File: src/rtl/dmem_arbiter.sv
`default_nettype none
// ============================================================================
// Module   : dmem_arbiter
// Purpose  : Shares the single-port RiSC-16 data memory between the
//            load/store stage (port 0) and the debug/program-loader port
//            (port 1). Round-robin arbitration with a bounded lock that lets
//            a port keep ownership for back-to-back bursts.
// Ports    : clk, rst_n            - clock, async active-low reset
//            reqN/weN/lockN        - request, store enable, keep-ownership
//            addrN/wdataN          - word address and store data
//            gntN                  - access accepted this cycle (comb)
//            rvalidN/rdataN        - registered load return, one-cycle pulse
//            mem_sw/mem_addr/
//            mem_wdata/mem_rdata   - memory side (rdata comb from addr)
// Revision : 1.0 - initial release
// ============================================================================
module dmem_arbiter #(
  parameter int AW       = 16,
  parameter int DW       = 16,
  parameter int MAX_LOCK = 8
) (
  input  logic          clk,
  input  logic          rst_n,
  input  logic          req0,
  input  logic          req1,
  input  logic          we0,
  input  logic          we1,
  input  logic          lock0,
  input  logic          lock1,
  input  logic [AW-1:0] addr0,
  input  logic [AW-1:0] addr1,
  input  logic [DW-1:0] wdata0,
  input  logic [DW-1:0] wdata1,
  output logic          gnt0,
  output logic          gnt1,
  output logic          rvalid0,
  output logic          rvalid1,
  output logic [DW-1:0] rdata0,
  output logic [DW-1:0] rdata1,
  output logic          mem_sw,
  output logic [AW-1:0] mem_addr,
  output logic [DW-1:0] mem_wdata,
  input  logic [DW-1:0] mem_rdata
);

  localparam int          LCW        = $clog2(MAX_LOCK) + 1;
  localparam logic [31:0] MAX_LOCK_U = MAX_LOCK;

  localparam logic [1:0] S_IDLE = 2'd0;
  localparam logic [1:0] S_OWN0 = 2'd1;
  localparam logic [1:0] S_OWN1 = 2'd2;

  logic [1:0]     state_q, state_d;
  logic           rr_ptr_q, rr_ptr_d;
  logic [LCW-1:0] lock_cnt_q, lock_cnt_d;
  logic           rvalid0_q, rvalid0_d;
  logic           rvalid1_q, rvalid1_d;
  logic [DW-1:0]  rdata0_q, rdata0_d;
  logic [DW-1:0]  rdata1_q, rdata1_d;
  logic           lock_room;

  // Another locked access is allowed only if it would not exceed MAX_LOCK.
  assign lock_room = (32'(lock_cnt_q) + 32'd1) < MAX_LOCK_U;

  // State register
  always_ff @(posedge clk or negedge rst_n) begin
    if (!rst_n) begin
      state_q    <= S_IDLE;
      rr_ptr_q   <= 1'b0;
      lock_cnt_q <= '0;
      rvalid0_q  <= 1'b0;
      rvalid1_q  <= 1'b0;
      rdata0_q   <= '0;
      rdata1_q   <= '0;
    end else begin
      state_q    <= state_d;
      rr_ptr_q   <= rr_ptr_d;
      lock_cnt_q <= lock_cnt_d;
      rvalid0_q  <= rvalid0_d;
      rvalid1_q  <= rvalid1_d;
      rdata0_q   <= rdata0_d;
      rdata1_q   <= rdata1_d;
    end
  end

  // Next-state logic
  always_comb begin
    state_d    = state_q;
    rr_ptr_d   = rr_ptr_q;
    lock_cnt_d = lock_cnt_q;
    if (gnt0) begin
      if (lock0 && lock_room) begin
        state_d    = S_OWN0;
        lock_cnt_d = lock_cnt_q + LCW'(1);
      end else begin
        state_d    = S_IDLE;
        lock_cnt_d = '0;
        rr_ptr_d   = 1'b1;
      end
    end else if (gnt1) begin
      if (lock1 && lock_room) begin
        state_d    = S_OWN1;
        lock_cnt_d = lock_cnt_q + LCW'(1);
      end else begin
        state_d    = S_IDLE;
        lock_cnt_d = '0;
        rr_ptr_d   = 1'b0;
      end
    end else begin
      // No grant while owning means the owner dropped req: release the lock.
      case (state_q)
        S_OWN0: begin
          state_d    = S_IDLE;
          lock_cnt_d = '0;
          rr_ptr_d   = 1'b1;
        end
        S_OWN1: begin
          state_d    = S_IDLE;
          lock_cnt_d = '0;
          rr_ptr_d   = 1'b0;
        end
        S_IDLE:  state_d = S_IDLE;
        default: begin
          state_d    = S_IDLE;
          lock_cnt_d = '0;
        end
      endcase
    end
  end

  // Output logic: grants, memory drive, load capture
  always_comb begin
    gnt0 = 1'b0;
    gnt1 = 1'b0;
    // Grants are suppressed while reset is held so no strobe leaks out.
    if (rst_n) begin
      case (state_q)
        S_IDLE: begin
          gnt0 = req0 && (!req1 || !rr_ptr_q);
          gnt1 = req1 && (!req0 ||  rr_ptr_q);
        end
        S_OWN0:  gnt0 = req0;
        S_OWN1:  gnt1 = req1;
        default: ;
      endcase
    end

    mem_sw    = 1'b0;
    mem_addr  = '0;
    mem_wdata = '0;
    if (gnt0) begin
      mem_sw    = we0;
      mem_addr  = addr0;
      mem_wdata = wdata0;
    end else if (gnt1) begin
      mem_sw    = we1;
      mem_addr  = addr1;
      mem_wdata = wdata1;
    end

    rvalid0_d = gnt0 && !we0;
    rvalid1_d = gnt1 && !we1;
    rdata0_d  = rvalid0_d ? mem_rdata : rdata0_q;
    rdata1_d  = rvalid1_d ? mem_rdata : rdata1_q;
  end

  assign rvalid0 = rvalid0_q;
  assign rvalid1 = rvalid1_q;
  assign rdata0  = rdata0_q;
  assign rdata1  = rdata1_q;

endmodule
`default_nettype wire

File: config.mk
export PLATFORM = asap7
export DESIGN_NAME = dmem_arbiter
export DESIGN_NICKNAME = d
export VERILOG_FILES = /design/src/rtl/dmem_arbiter.sv
export SDC_FILE = /design/constraint.sdc
export NUM_CORES = 1
export LEC_CHECK = 0
export ABC_AREA = 1
export BUFFER_PORTS_ARGS = -buffer_cell BUFx2_ASAP7_75t_R
export CAP_MARGIN = 20
export CORE_ASPECT_RATIO = 0.5
export CORE_MARGIN = 0.75
export CORE_UTILIZATION = 40
export CORNER = BC
export CTS_CLUSTER_SIZE = 8
export DETAILED_ROUTE_END_ITERATION = 8
export PLACE_DENSITY = 0.73
export SYNTH_ARGS = -nofsm -noshare
export SYNTH_HDL_FRONTEND = slang
export SYNTH_SLANG_ARGS = --single-unit
File: constraint.sdc
# times in ps, capacitances in fF
create_clock -name clk -period 262 [get_ports clk]
set_input_delay 39.3 -clock clk [delete_from_list [all_inputs] [get_ports clk]]
set_output_delay 39.3 -clock clk [all_outputs]
set_load 10 [all_outputs]
* Word-level counts from Yosys, hierarchy flattened
Cells that the tools add are included.
** Storage, ports and cells
- Output and inout port bits :: 69
- Logic and storage cells :: 55
- Input port bits :: 88
- Register bits :: 41
** Cells by class
- Magnitude comparators :: 1
- Add/sub/neg operators :: 2
- Mux-type cells :: 24
- Reductions and logical operators :: 16
- Equal/unequal tests :: 5
** Operators with widths (number)
- $mux 16 :: 4
- $mux 4 :: 5
- $mux 1 :: 9
- $logic_and 1x1->1 :: 6
- $mux 2 :: 3
- $ne 3x3->1 const B :: 2
- $pmux 1 s2 :: 3
- $add 4x1->5 const B :: 1
- $logic_not 1->1 :: 5
- $lt 5x4->1 const B :: 1
- $add 4x1->4 const B :: 1
- $reduce_bool 4->1 :: 1
- $reduce_and 3->1 :: 1
- $eq 2x1->1 const B :: 1
- $eq 2x2->1 const B :: 1
- $logic_not 2->1 :: 1
- $logic_or 1x1->1 :: 2
- $ne 2x2->1 const B :: 1

* Logic depth before layout (Yosys ltp)
Gate-level depths: netlist of run 1.
- Word-level depth :: 7
- Gate-level depth with buffers :: 9
- Gate-level depth less buffers :: 7

* Least setup slack after synthesis of run 1
OpenSTA, ideal clock, no wires.
- Kind :: flip-flop to output port
- Start :: register state_q[0]
- End :: output mem_addr[0]
- Required time :: 222.7 ps
- Data arrival time :: 181.6 ps
- Path buffers :: 2
- Cell stages (with the launch flop) :: 6
- Path slack :: 41.1 ps
- Cell sequence :: DFFASRHQNx1 BUFx6f NAND3x1 NOR2x1 BUFx3 AO32x1
** Between the ends
- Cells in the longest elaborated chain, start to end :: 5
- Elaborated cells between the ends (all ways) :: 9
- Classes of those cells :: eq/ne (2); mux (6); reduce/logical (1)
** Ends and longest elaborated chain
- from (decl) :: RTL line 53 : logic [1:0] state_q, state_d;
- from (signal assigned) :: RTL line 76 : state_q <= state_d;
- $eq 2x2->1 / $logic_not 2->1 (equally long branches) :: RTL line 137 : case (state_q)
- $pmux 1 s2 (*) :: RTL line 137
- $mux 1 (*) :: RTL line 136 : if (rst_n) begin
- net gnt1 :: RTL line 35 : output logic gnt1,
- $mux 16 (*) :: RTL line 155 : end else if (gnt1) begin
- $mux 16 (*) :: RTL line 151 : if (gnt0) begin
- to (decl) :: RTL line 41 : output logic [AW-1:0] mem_addr,
The timed path passes the listed nets; every way through them passes the cells marked *.

* Worst setup path after layout of run 1
- Start :: register state_q[1]
- End :: output mem_addr[15]
** Between the ends
- Cells in the longest elaborated chain, start to end :: 5
- Elaborated cells between the ends (all ways) :: 9
- Classes of those cells :: eq/ne (2); mux (6); reduce/logical (1)
** Ends and longest elaborated chain (RTL line)
- $eq 2x2->1 / $logic_not 2->1 (equally long branches) :: 137
- $pmux 1 s2 :: 137
- $mux 1 :: 136
- $mux 16 :: 155
- $mux 16 (*) :: 151
Mark *: on every way between the ends. The rest lies on a longest branch, timed or not.

==> metrics.cfg, run 1 <==
[grt]
overflow=0
grt_pass1_wl_um=1380
grt_pass1_vias=2846
grt_util_all_layers_pct=9.15
grt_start_max_net_pins=37

[synthesis]
synthSimpleGateAreaFrac_pct=18.8
synth-compound-area-share_pct=23.5
yosysUniqueCellTypes=25
syn-instance-count=243
synth_xor_area_share_pct=0.949
synth-seq-cells=40
ys_warn_count=1
async_flop_share_pct=100
yosysSeqAreaShare_pct=44.8
ys.flop_type=DFFASRHQNx1
synth_comb_area_leader=compound AO/OA/AOI/OAI gates
avgSynthCellArea_um2=0.139
yosys.area_share.adder_pct=0
netlist_area_um2=33.8

[clocking]
cts_num_sinks=40
clk_path_buf_depth=2
clk_latency_ps=42
htree_num_levels=2
cts-root-buf=BUFx4
hold_buffers=0
cts_tree=done
clk_pin_slew_ps=19
cts_made_buffers=5

[floorplan]
core_um2=80.5
die_h_um=8.00
ioPinCount=157
dieArea_um2=116
die_w_um=14.5
start_util_pct=42.0
rows=23

[sta]
finClkSkew_ps=2.73
tns_ps=0
finalMaxSlewViolations=0
hold_viol=0
worst_slew_pin_slew_ps=111
grt_setup_unrepaired=no
holdWs_ps=9.15
max-slew-margin-rel_pct=65.2
final-setup-viol-count=0
period_minus_slack_ps=252
max_freq_ghz=3.96
fin_crit_sh_pct=96.3

[setup_path]
worstSetupPathType=register to primary output
reg2reg_depth=8
r2r-start=state_q[0]$_DFF_PN0_
crit_fanout=36
crit_arrival_ps=213
required_ps=223
rr_endpoint=rdata1[9]$_DFFE_PN0P_
r2r_slack_ps=37
start_kind=register
crit_path_end_kind=primary output

[place]
place_congestion=0.620
port_buffers=156
dpl.hpwl_um=700
placed_area_um2=47.0

[finish]
nNetsFinal=529
antenna_cells=0
drive_above_1_share_pct=46.2
final_area_um2=48.6
syn2layout_area_growth_pct=43.8

[power_and_ir_drop]
p_leak_nw=24.4
peakVddDrop_mv=7.00
power_density_mw_per_mm2=22500

[route]
drt-total-wl_um=892
wl_m4_um=103
drt-pass1-iter-count=2
via_per_inst=6.42
drtIter0Drc=107
wl_m2_um=301
via_count=3135
wl_per_cell_um=1.83
ant_nets=0
wl_m3_um=391
drc=0

[worst_hold_path]
whs_endpoint=rdata1[4]$_DFFE_PN0P_
holdPathStages=2
hold_start=mem_rdata[4]
hold_class=input port to register

[run_status]
outcome=complete, no violations

[job]
drv_cap=0

==> critical path: stages, from the launching register on <==
cell         delay, ps
DFFASRHQNx1         50
NAND2x2             20
NOR2x1              11
NOR2x1               9
BUFx4f              26
AO32x1              23
BUFx2               27
==> power breakdown <==
group / switching (mW) / internal (mW)
Clock: 0.0795 / 0.0916
Combinational: 0.397 / 0.197
Sequential: 0.0458 / 0.281
==> per-layer routing <==
| layer | up-vias | global-route usage [%] | share of wire, % |
|---|---|---|---|
| M1 | 1167 | - | - |
| M2 | 1579 | 20.1 | 34 |
| M3 | 261 | 16.7 | 44 |
| M4 | 128 | 3.03 | 12 |
| M5 | 0 | 5.45 | 11 |
| M6 | 0 | 0 | 0 |
| M7 | - | 0 | 0 |
==> synth_stat cells (2+ instances only) <==
cell type / instances / area [µm²]
BUFx2: 8 / 0.583
AOI21x1: 5 / 0.583
AO32x1: 33 / 3.85
AO21x1: 17 / 1.49
BUFx6f: 5 / 0.729
NAND2x2: 3 / 0.437
NAND2x1: 24 / 2.10
NOR2x2: 3 / 0.437
OAI21x1: 2 / 0.233
INVx1: 44 / 1.92
NAND3x1: 4 / 0.642
NOR2x1: 26 / 2.27
OA21x2: 16 / 1.63
BUFx4f: 3 / 0.350
DFFASRHQNx1: 40 / 15.2
==> timing repair <==
action	4_1_cts	5_1_grt
gates resized for setup	1	0
endpoints found under the hold margin	0	0
setup buffers	2	3
gates cloned	0	1
setup endpoints to repair	33	33
pin swaps	0	1
==> area by class of cell <==
class	instances	area [µm²]
flip-flops and latches	40	15.2
clock buffers	7	0.919
repair buffers	169	12.7
inverters	45	1.98
fillers	442	31.9
well taps	46	1.34
clock inverters	1	0.102
tie cells	40	1.75
multi-input cells	140	14.7
==> worst max path at each step <==
| stage | from | endpoint | slack (ps) |
|---|---|---|---|
| floorplan | state_q[0]$_DFF_PN0_ | mem_addr[0] | 41 |
| global placement | state_q[0]$_DFF_PN0_ | mem_wdata[0] | 28 |
| detailed placement | state_q[0]$_DFF_PN0_ | mem_addr[3] | 26 |
| CTS | rr_ptr_q$_DFFE_PN0P_ | mem_wdata[0] | 3 |
| global route | state_q[1]$_DFF_PN0_ | mem_addr[12] | 2 |
| finish | state_q[1]$_DFF_PN0_ | mem_addr[15] | 10 |
==> kinds of logic (layout without fill, tap and decap cells) <==
| family | count (synthesis) | in the layout |
|---|---|---|
| flops | 40 | 40 |
| buf+inv | 63 | 222 |
| compound gates | 74 | 74 |
| xor+xnor | 2 | 2 |
| other cells | 1 | 40 |
| simple gates | 63 | 64 |
==> through the flow <==
stage               utilization (%)  worst slack [ps]  cells  total power [mW]
finish                         60.4              9.71    488              1.09
global placement               58.4              27.6    474             0.916
floorplan                         -              41.1    282             0.784
detailed placement             58.4              26.1    474             0.918
global route                   60.4              2.50    488              1.12
CTS                            60.0              3.06    484              1.09
==> state kept, by name, indices dropped and copies added (netlist names) <==
| register | flops |
|---|---|
| state_q | 2 |
| rvalid1 | 1 |
| lock_cnt_q | 3 |
| rvalid0 | 1 |
| rdata1 | 16 |
| rr_ptr_q | 1 |
| rdata0 | 16 |
==> cells in the final DEF, fill, tap and decap left out, drive strengths merged <==
master / instances
OR3: 1
XOR2: 1
OAI22: 1
DFFASRHQN: 40
NAND3: 5
NAND2: 27
XNOR2: 1
NOR2: 30
INV: 46
AOI21: 5
TIEHI: 40
BUF: 176
OAI21: 2
AO21: 17
OR2: 1
AO32: 33
OA21: 16
Note: power is estimated with default switching activity, not from simulation.
==> run 2: changes to the inputs <==
ABC_AREA = 0   (was 1)
PLACE_DENSITY = 0.74   (was 0.73)
==> run 2 against run 1 <==
  * Synthesized cell count is 7.0% lower
  * Largest cell class unchanged
  * Routed wire length down 1.6%
  * Critical path type unchanged
  * Critical endpoint is now mem_addr[7]
  * Die area fell by 4.5%
==> metrics.cfg, run 2 <==
[run_status]
outcome=complete, no violations

[floorplan]
dieArea_um2=111  ; -4.5%
rows=23  ; unchanged
die_w_um=14.2  ; -2.4%
core_um2=78.5  ; -2.5%
ioPinCount=157  ; unchanged
start_util_pct=40.8  ; -1.2 points
die_h_um=7.83  ; -2.2%

[clocking]
cts_tree=done
htree_num_levels=2  ; unchanged
clk_latency_ps=42  ; about the same
clk_path_buf_depth=2  ; unchanged
hold_buffers=0  ; unchanged
cts-root-buf=BUFx4
clk_pin_slew_ps=19  ; about the same
cts_made_buffers=5  ; unchanged
cts_num_sinks=40  ; unchanged
cts_resized=0  ; -1

[setup_path]
worstSetupPathType=register to primary output
cp-startpoint=rr_ptr_q$_DFFE_PN0P_
start_kind=register
crit_slowest_cell=DFFASRHQNx1
crit_path_end_kind=primary output
crit_buf_inv=3  ; +1
rr_endpoint=rdata0[10]$_DFFE_PN0P_
required_ps=223  ; about the same
reg2reg_depth=4  ; -4
critical-path-top-delay-family=buffers and inverters
cpPeakStageDelay_ps=57  ; +6 ps
r2r-start=rr_ptr_q$_DFFE_PN0P_
cp_cell_sequence=INVx1 -> AOI21x1 -> BUFx6f -> AO32x1 -> BUFx2
crit_arrival_ps=218  ; +5 ps
r2r_slack_ps=45  ; +7 ps
crit_fanout=17  ; -53%

[synthesis]
yosysTopAreaCellShare_pct=47.4  ; +2.5 points
netlist_area_um2=32.0  ; -5.3%
synthTopCellsByCount=DFFASRHQNx1, INVx1, AND2x2, AO32x1, AO21x1
syn-instance-count=226  ; -7.0%
async_flop_share_pct=100  ; unchanged
synth.most_common_cell=DFFASRHQNx1
yosysSeqAreaShare_pct=47.4  ; +2.5 points
ys.flop_type=DFFASRHQNx1
synth-seq-cells=40  ; unchanged
yosysTopAreaCell=DFFASRHQNx1
synth_top_cells_by_area=DFFASRHQNx1, AO32x1, AND2x2
avgSynthCellArea_um2=0.142  ; +1.8%
ys_warn_count=1  ; unchanged
yosysUniqueCellTypes=31  ; +24%

[sta]
hold_viol=0  ; unchanged
holdWs_ps=8.44  ; -0.712 ps
tns_ps=0  ; unchanged
max_freq_ghz=3.88  ; -2.0%
period_minus_slack_ps=257  ; +5.14 ps
max-slew-margin-rel_pct=66.1  ; +0.86 points
finClkSkew_ps=2.18  ; -0.550 ps
final-setup-viol-count=0  ; unchanged
fin_crit_sh_pct=98.3  ; +2.0 points
worst_slew_pin_slew_ps=109  ; -2.74 ps
finalMaxSlewViolations=0  ; unchanged
setup_ws_ps=4.57  ; -5.14 ps

[place]
place_ws_ps=26.3  ; +0.225 ps
place_congestion=0.597  ; -3.7%
dpl.hpwl_um=670  ; -4.3%
port_buffers=156  ; unchanged

[worst_hold_path]
hold_start=mem_rdata[7]
hold_class=input port to register
whs_endpoint=rdata0[7]$_DFFE_PN0P_
holdPathStages=2  ; unchanged

[power_and_ir_drop]
p_leak_nw=23.3  ; -4.5%
power_mw=0.968  ; -11%
power_density_mw_per_mm2=20800  ; -7.5%
peakVddDrop_mv=6.96  ; -0.55%

[route]
wl_per_cell_um=1.88  ; +3.1%
via_per_inst=6.58  ; +2.4%
drtIter0Drc=66  ; -38%
drc=0  ; unchanged
ant_nets=0  ; unchanged
via_count=3066  ; -2.2%
drt-total-wl_um=878  ; -1.6%
drt-pass1-iter-count=3  ; +1

[grt]
grt_start_max_net_pins=44  ; +19%
grt_pass1_wl_um=1330  ; -3.2%
overflow=0  ; unchanged
grt_util_all_layers_pct=9.63  ; +0.48 points
grt_pass1_vias=3106  ; +9.1%

[finish]
antenna_cells=0  ; unchanged
syn2layout_area_growth_pct=45.5
drive_above_1_share_pct=54.5  ; +8.4 points
nNetsFinal=507  ; -4.2%
mostFrequentLayoutCell=BUFx2
final_core_util_pct=59.4  ; -1.0 points
final_cell_mix=BUFx2, DFFASRHQNx1, TIEHIx1, INVx1

[job]
drv_cap=0  ; unchanged

[run 2: changes by cell type in the layout (fill, tap and decap cells not counted), sizes merged, moves of 2 or more]
cell / previous run / this run
OA21: 16 / 7
AND4: 0 / 2
INV: 46 / 42
NAND2: 27 / 2
AOI21: 5 / 2
NAND3: 5 / 2
BUF: 176 / 167
AO21: 17 / 33
AND2: 0 / 35
AND3: 0 / 2
NOR2: 30 / 1
OAI21: 2 / 4
[run 2: power by group]
| part | switching [mW] | internal, mW | leakage, nW |
|---|---|---|---|
| Combinational | 0.357 | 0.179 | 18.2 |
| Clock | 0.0836 | 0.0682 | 0.663 |
| Sequential | 0.0209 | 0.260 | 4.49 |
| Total | 0.461 | 0.506 | 23.3 |
[run 2: stage by stage]
step / cell area, µm² / std cells
floorplan: 33.7 / 265
CTS: 46.3 / 464
detailed placement: 45.3 / 455
finish: 46.6 / 466
global route: 46.6 / 466
global placement: 45.3 / 455
[run 2: cell type report]
type | count | area (µm²)
Clock buffer | 6 | 0.685
Clock inverter | 2 | 0.175
Fill cell | 428 | 31.9
Inverter | 40 | 1.79
Multi-Input combinational cell | 131 | 13.8
Sequential cell | 40 | 15.2
Tap cell | 46 | 1.34
Tie cell | 40 | 1.75
Timing Repair Buffer | 161 | 11.9
[run 2: worst max-delay path by stage]
stage	endpoint	slack, ps	cells past startpoint
after floorplan	mem_addr[0]	41	4
after global placement	mem_wdata[13]	30	4
after detailed placement	mem_addr[7]	26	4
after CTS	mem_wdata[7]	0.7	4
after global routing	mem_addr[8]	-0.4	5
final	mem_addr[7]	5	5
[run 2: cells by family after synthesis]
family	after synthesis	share of synthesized area (%)
XOR/XNOR	1	0.501
other	1	0.137
AO/OA/AOI/OAI	80	26.6
AND/OR/NAND/NOR	49	15.5
buffers and inverters	55	9.88
flip-flops	40	47.4
[run 2: what timing repair did]
item | CTS | global route
gates cloned | 1 | 0
setup endpoints to repair | 34 | 33
setup buffers | 0 | 2
pin swaps | 1 | 2
hold endpoints to repair | 0 | 0
[run 2: worst register-to-register path: stages, from the launching register on]
cell and delay, ps:
DFFASRHQNx1 57, INVx1 30, AO211x2 48, INVx1 51
AO21x1 28
[run 2: routing by layer]
metal	track usage, %	wire (µm)	share of wire (%)	vias up
M7	0	0	0	-
M6	0	0	0	0
M2	17.5	275	31	1535
M4	6.92	142	16	88
M1	-	-	-	1128
M5	5.09	75	8.5	0
M3	18.3	384	44	315
==> run 3: changes to the inputs <==
RECOVER_POWER = 50   (was default)
REMOVE_ABC_BUFFERS = 1   (was default)
==> run 3 against run 2 <==
  * Cell count rose by 0.43%
  * Fmax is 1.2% higher
  * Clock-buffer cell count shrank 1
  * Cell area about the same
  * Via count rose by 1.8%
  * Global-route usage up 0.14 points
  * Power down 0.67%
  * Die area unchanged
  * Flip-flop and latch count is the same
  * First-iteration DRC count fell by 50%
  * Critical path type unchanged
  * Largest cell class unchanged
  * Highest routed layer unchanged
==> metrics.cfg, run 3 (synthesized netlist as in run 2, its figures left out) <==
[floorplan]
ioPinCount=157  ; unchanged
core_um2=78.5  ; unchanged
start_util_pct=40.8  ; unchanged
die_w_um=14.2  ; unchanged
rows=23  ; unchanged
die_h_um=7.83  ; unchanged
dieArea_um2=111  ; unchanged

[clocking]
clk_latency_ps=43  ; about the same
clk_pin_slew_ps=21  ; about the same
cts_tree=done
cts_made_buffers=5  ; unchanged
cts_num_sinks=40  ; unchanged
cts-root-buf=BUFx4
hold_buffers=0  ; unchanged
clk_path_buf_depth=2  ; unchanged
htree_num_levels=2  ; unchanged

[sta]
grt_setup_unrepaired=no
max-slew-margin-rel_pct=56.9  ; -9.2 points
finalMaxSlewViolations=0  ; unchanged
final-setup-viol-count=0  ; unchanged
tns_ps=0  ; unchanged
worst_slew_pin_slew_ps=138  ; +29.4 ps
max_freq_ghz=3.93  ; +1.2%
period_minus_slack_ps=254  ; -3.17 ps
fin_crit_sh_pct=97.0  ; -1.2 points
hold_viol=0  ; unchanged
finClkSkew_ps=2.44  ; +0.263 ps
setup_ws_ps=7.74  ; +3.17 ps

[setup_path]
crit_arrival_ps=215  ; -3 ps
r2r_slack_ps=55  ; +10 ps
worstSetupPathType=register to primary output
crit_buf_inv=2  ; -1
required_ps=223  ; about the same
crit_fanout=36  ; +19
cp_cell_sequence=BUFx3 -> NAND3x2 -> AO32x1 -> BUFx2
crit_path_end_kind=primary output
crit_slowest_cell=DFFASRHQNx1
start_kind=register
cpPeakStageDelay_ps=50  ; -7 ps
critical-path-top-delay-family=flip-flops

[grt]
grt_pass1_wl_um=1360  ; +1.7%
grt_pass1_vias=3130  ; +0.77%
overflow=0  ; unchanged
grt_util_all_layers_pct=9.77  ; +0.14 points
grt_start_max_net_pins=44  ; unchanged

[place]
dpl.hpwl_um=691  ; +3.1%
port_buffers=156  ; unchanged
place_congestion=0.596  ; -0.22%
place_ws_ps=23.8  ; -2.53 ps

[job]
drv_cap=0  ; unchanged

[finish]
syn2layout_area_growth_pct=45.7  ; about the same
nFillCells=404  ; -5.6%
final_cell_mix=BUFx2, DFFASRHQNx1, TIEHIx1, INVx1
nNetsFinal=509  ; +0.39%
mostFrequentLayoutCell=BUFx2
antenna_cells=0  ; unchanged
drive_above_1_share_pct=55.0  ; +0.45 points

[route]
drc=0  ; unchanged
via_count=3121  ; +1.8%
drt-total-wl_um=908  ; +3.4%
ant_nets=0  ; unchanged
via_per_inst=6.67  ; +1.4%
wl_per_cell_um=1.94  ; +3.0%
drt-pass1-iter-count=4  ; +1
drtIter0Drc=33  ; -50%

[power_and_ir_drop]
peakVddDrop_mv=7.23  ; +3.9%
p_leak_nw=23.4  ; +0.25%
power_density_mw_per_mm2=20600  ; -0.76%

[worst_hold_path]
hold_class=input port to register

[run_status]
outcome=complete, no violations

==> run 3: cell types whose count changed in the layout (fill, tap and decap cells not counted), sizes merged <==
cell | before | now
BUF | 167 | 168
INV | 42 | 43
==> run 3: report_power, final <==
part	internal (mW)	leakage (nW)	total, mW	switching, mW
combinational	0.179	18.3	0.537	0.357
clock	0.0543	0.593	0.144	0.0896
sequential	0.260	4.49	0.281	0.0214
total	0.493	23.4	0.961	0.468
==> run 3: area by class of cell <==
class / instances / area (µm²) / share of cell area, %
multi-input cells: 131 / 13.8 / 29.5
clock buffers: 5 / 0.510 / 1.09
clock inverters: 3 / 0.277 / 0.594
inverters: 40 / 1.81 / 3.88
tie cells: 40 / 1.75 / 3.75
flip-flops and latches: 40 / 15.2 / 32.5
well taps: 46 / 1.34 / 2.88
repair buffers: 163 / 12.0 / 25.8
==> run 3: repair_timing <==
action,4_1_cts,5_1_grt
hold endpoints to repair,0,0
resized for setup,0,1
cloned,1,0
setup buffers,3,0
endpoints found under the setup margin,34,6
pin swaps,2,0
==> run 3: layer usage <==
metal	wire [µm]	global-route usage [%]	vias up
M5	88	4.89	0
M1	-	-	1132
M6	0	0	0
M7	0	0	-
M4	127	5.75	110
M3	409	19.1	293
M2	282	18.5	1586
==> run 3: worst register-to-register path: stages (launching register included) <==
cell and delay [ps]:
DFFASRHQNx1 60, INVx2 21, AO211x2 44, INVx1 51, AO21x1 28
==> run 3: worst paths after layout <==
path,cells past startpoint,start,end
hold / removal,2,mem_rdata[3],rdata0[3]$_DFFE_PN0P_
max in group asynchronous,2,rst_n,state_q[1]$_DFF_PN0_
setup / recovery,4,state_q[1]$_DFF_PN0_,mem_addr[3]
setup reg to reg,4,rr_ptr_q$_DFFE_PN0P_,rdata0[12]$_DFFE_PN0P_
hold reg to reg,2,rdata1[6]$_DFFE_PN0P_,rdata1[6]$_DFFE_PN0P_
min in group asynchronous,2,rst_n,rdata1[9]$_DFFE_PN0P_
==> run 3: metrics by stage <==
step	util [%]	instance area [µm²]	total power, mW	instances	hold WS (ps)
after global routing	59.4	46.6	0.985	468	5.97
after detailed placement	57.9	45.4	0.818	456	48.3
after floorplan	-	32.4	0.688	250	22.4
after CTS	59.4	46.6	0.962	468	8.01
after global placement	57.9	45.4	0.813	456	47.9
final	59.4	46.6	0.961	468	7.14
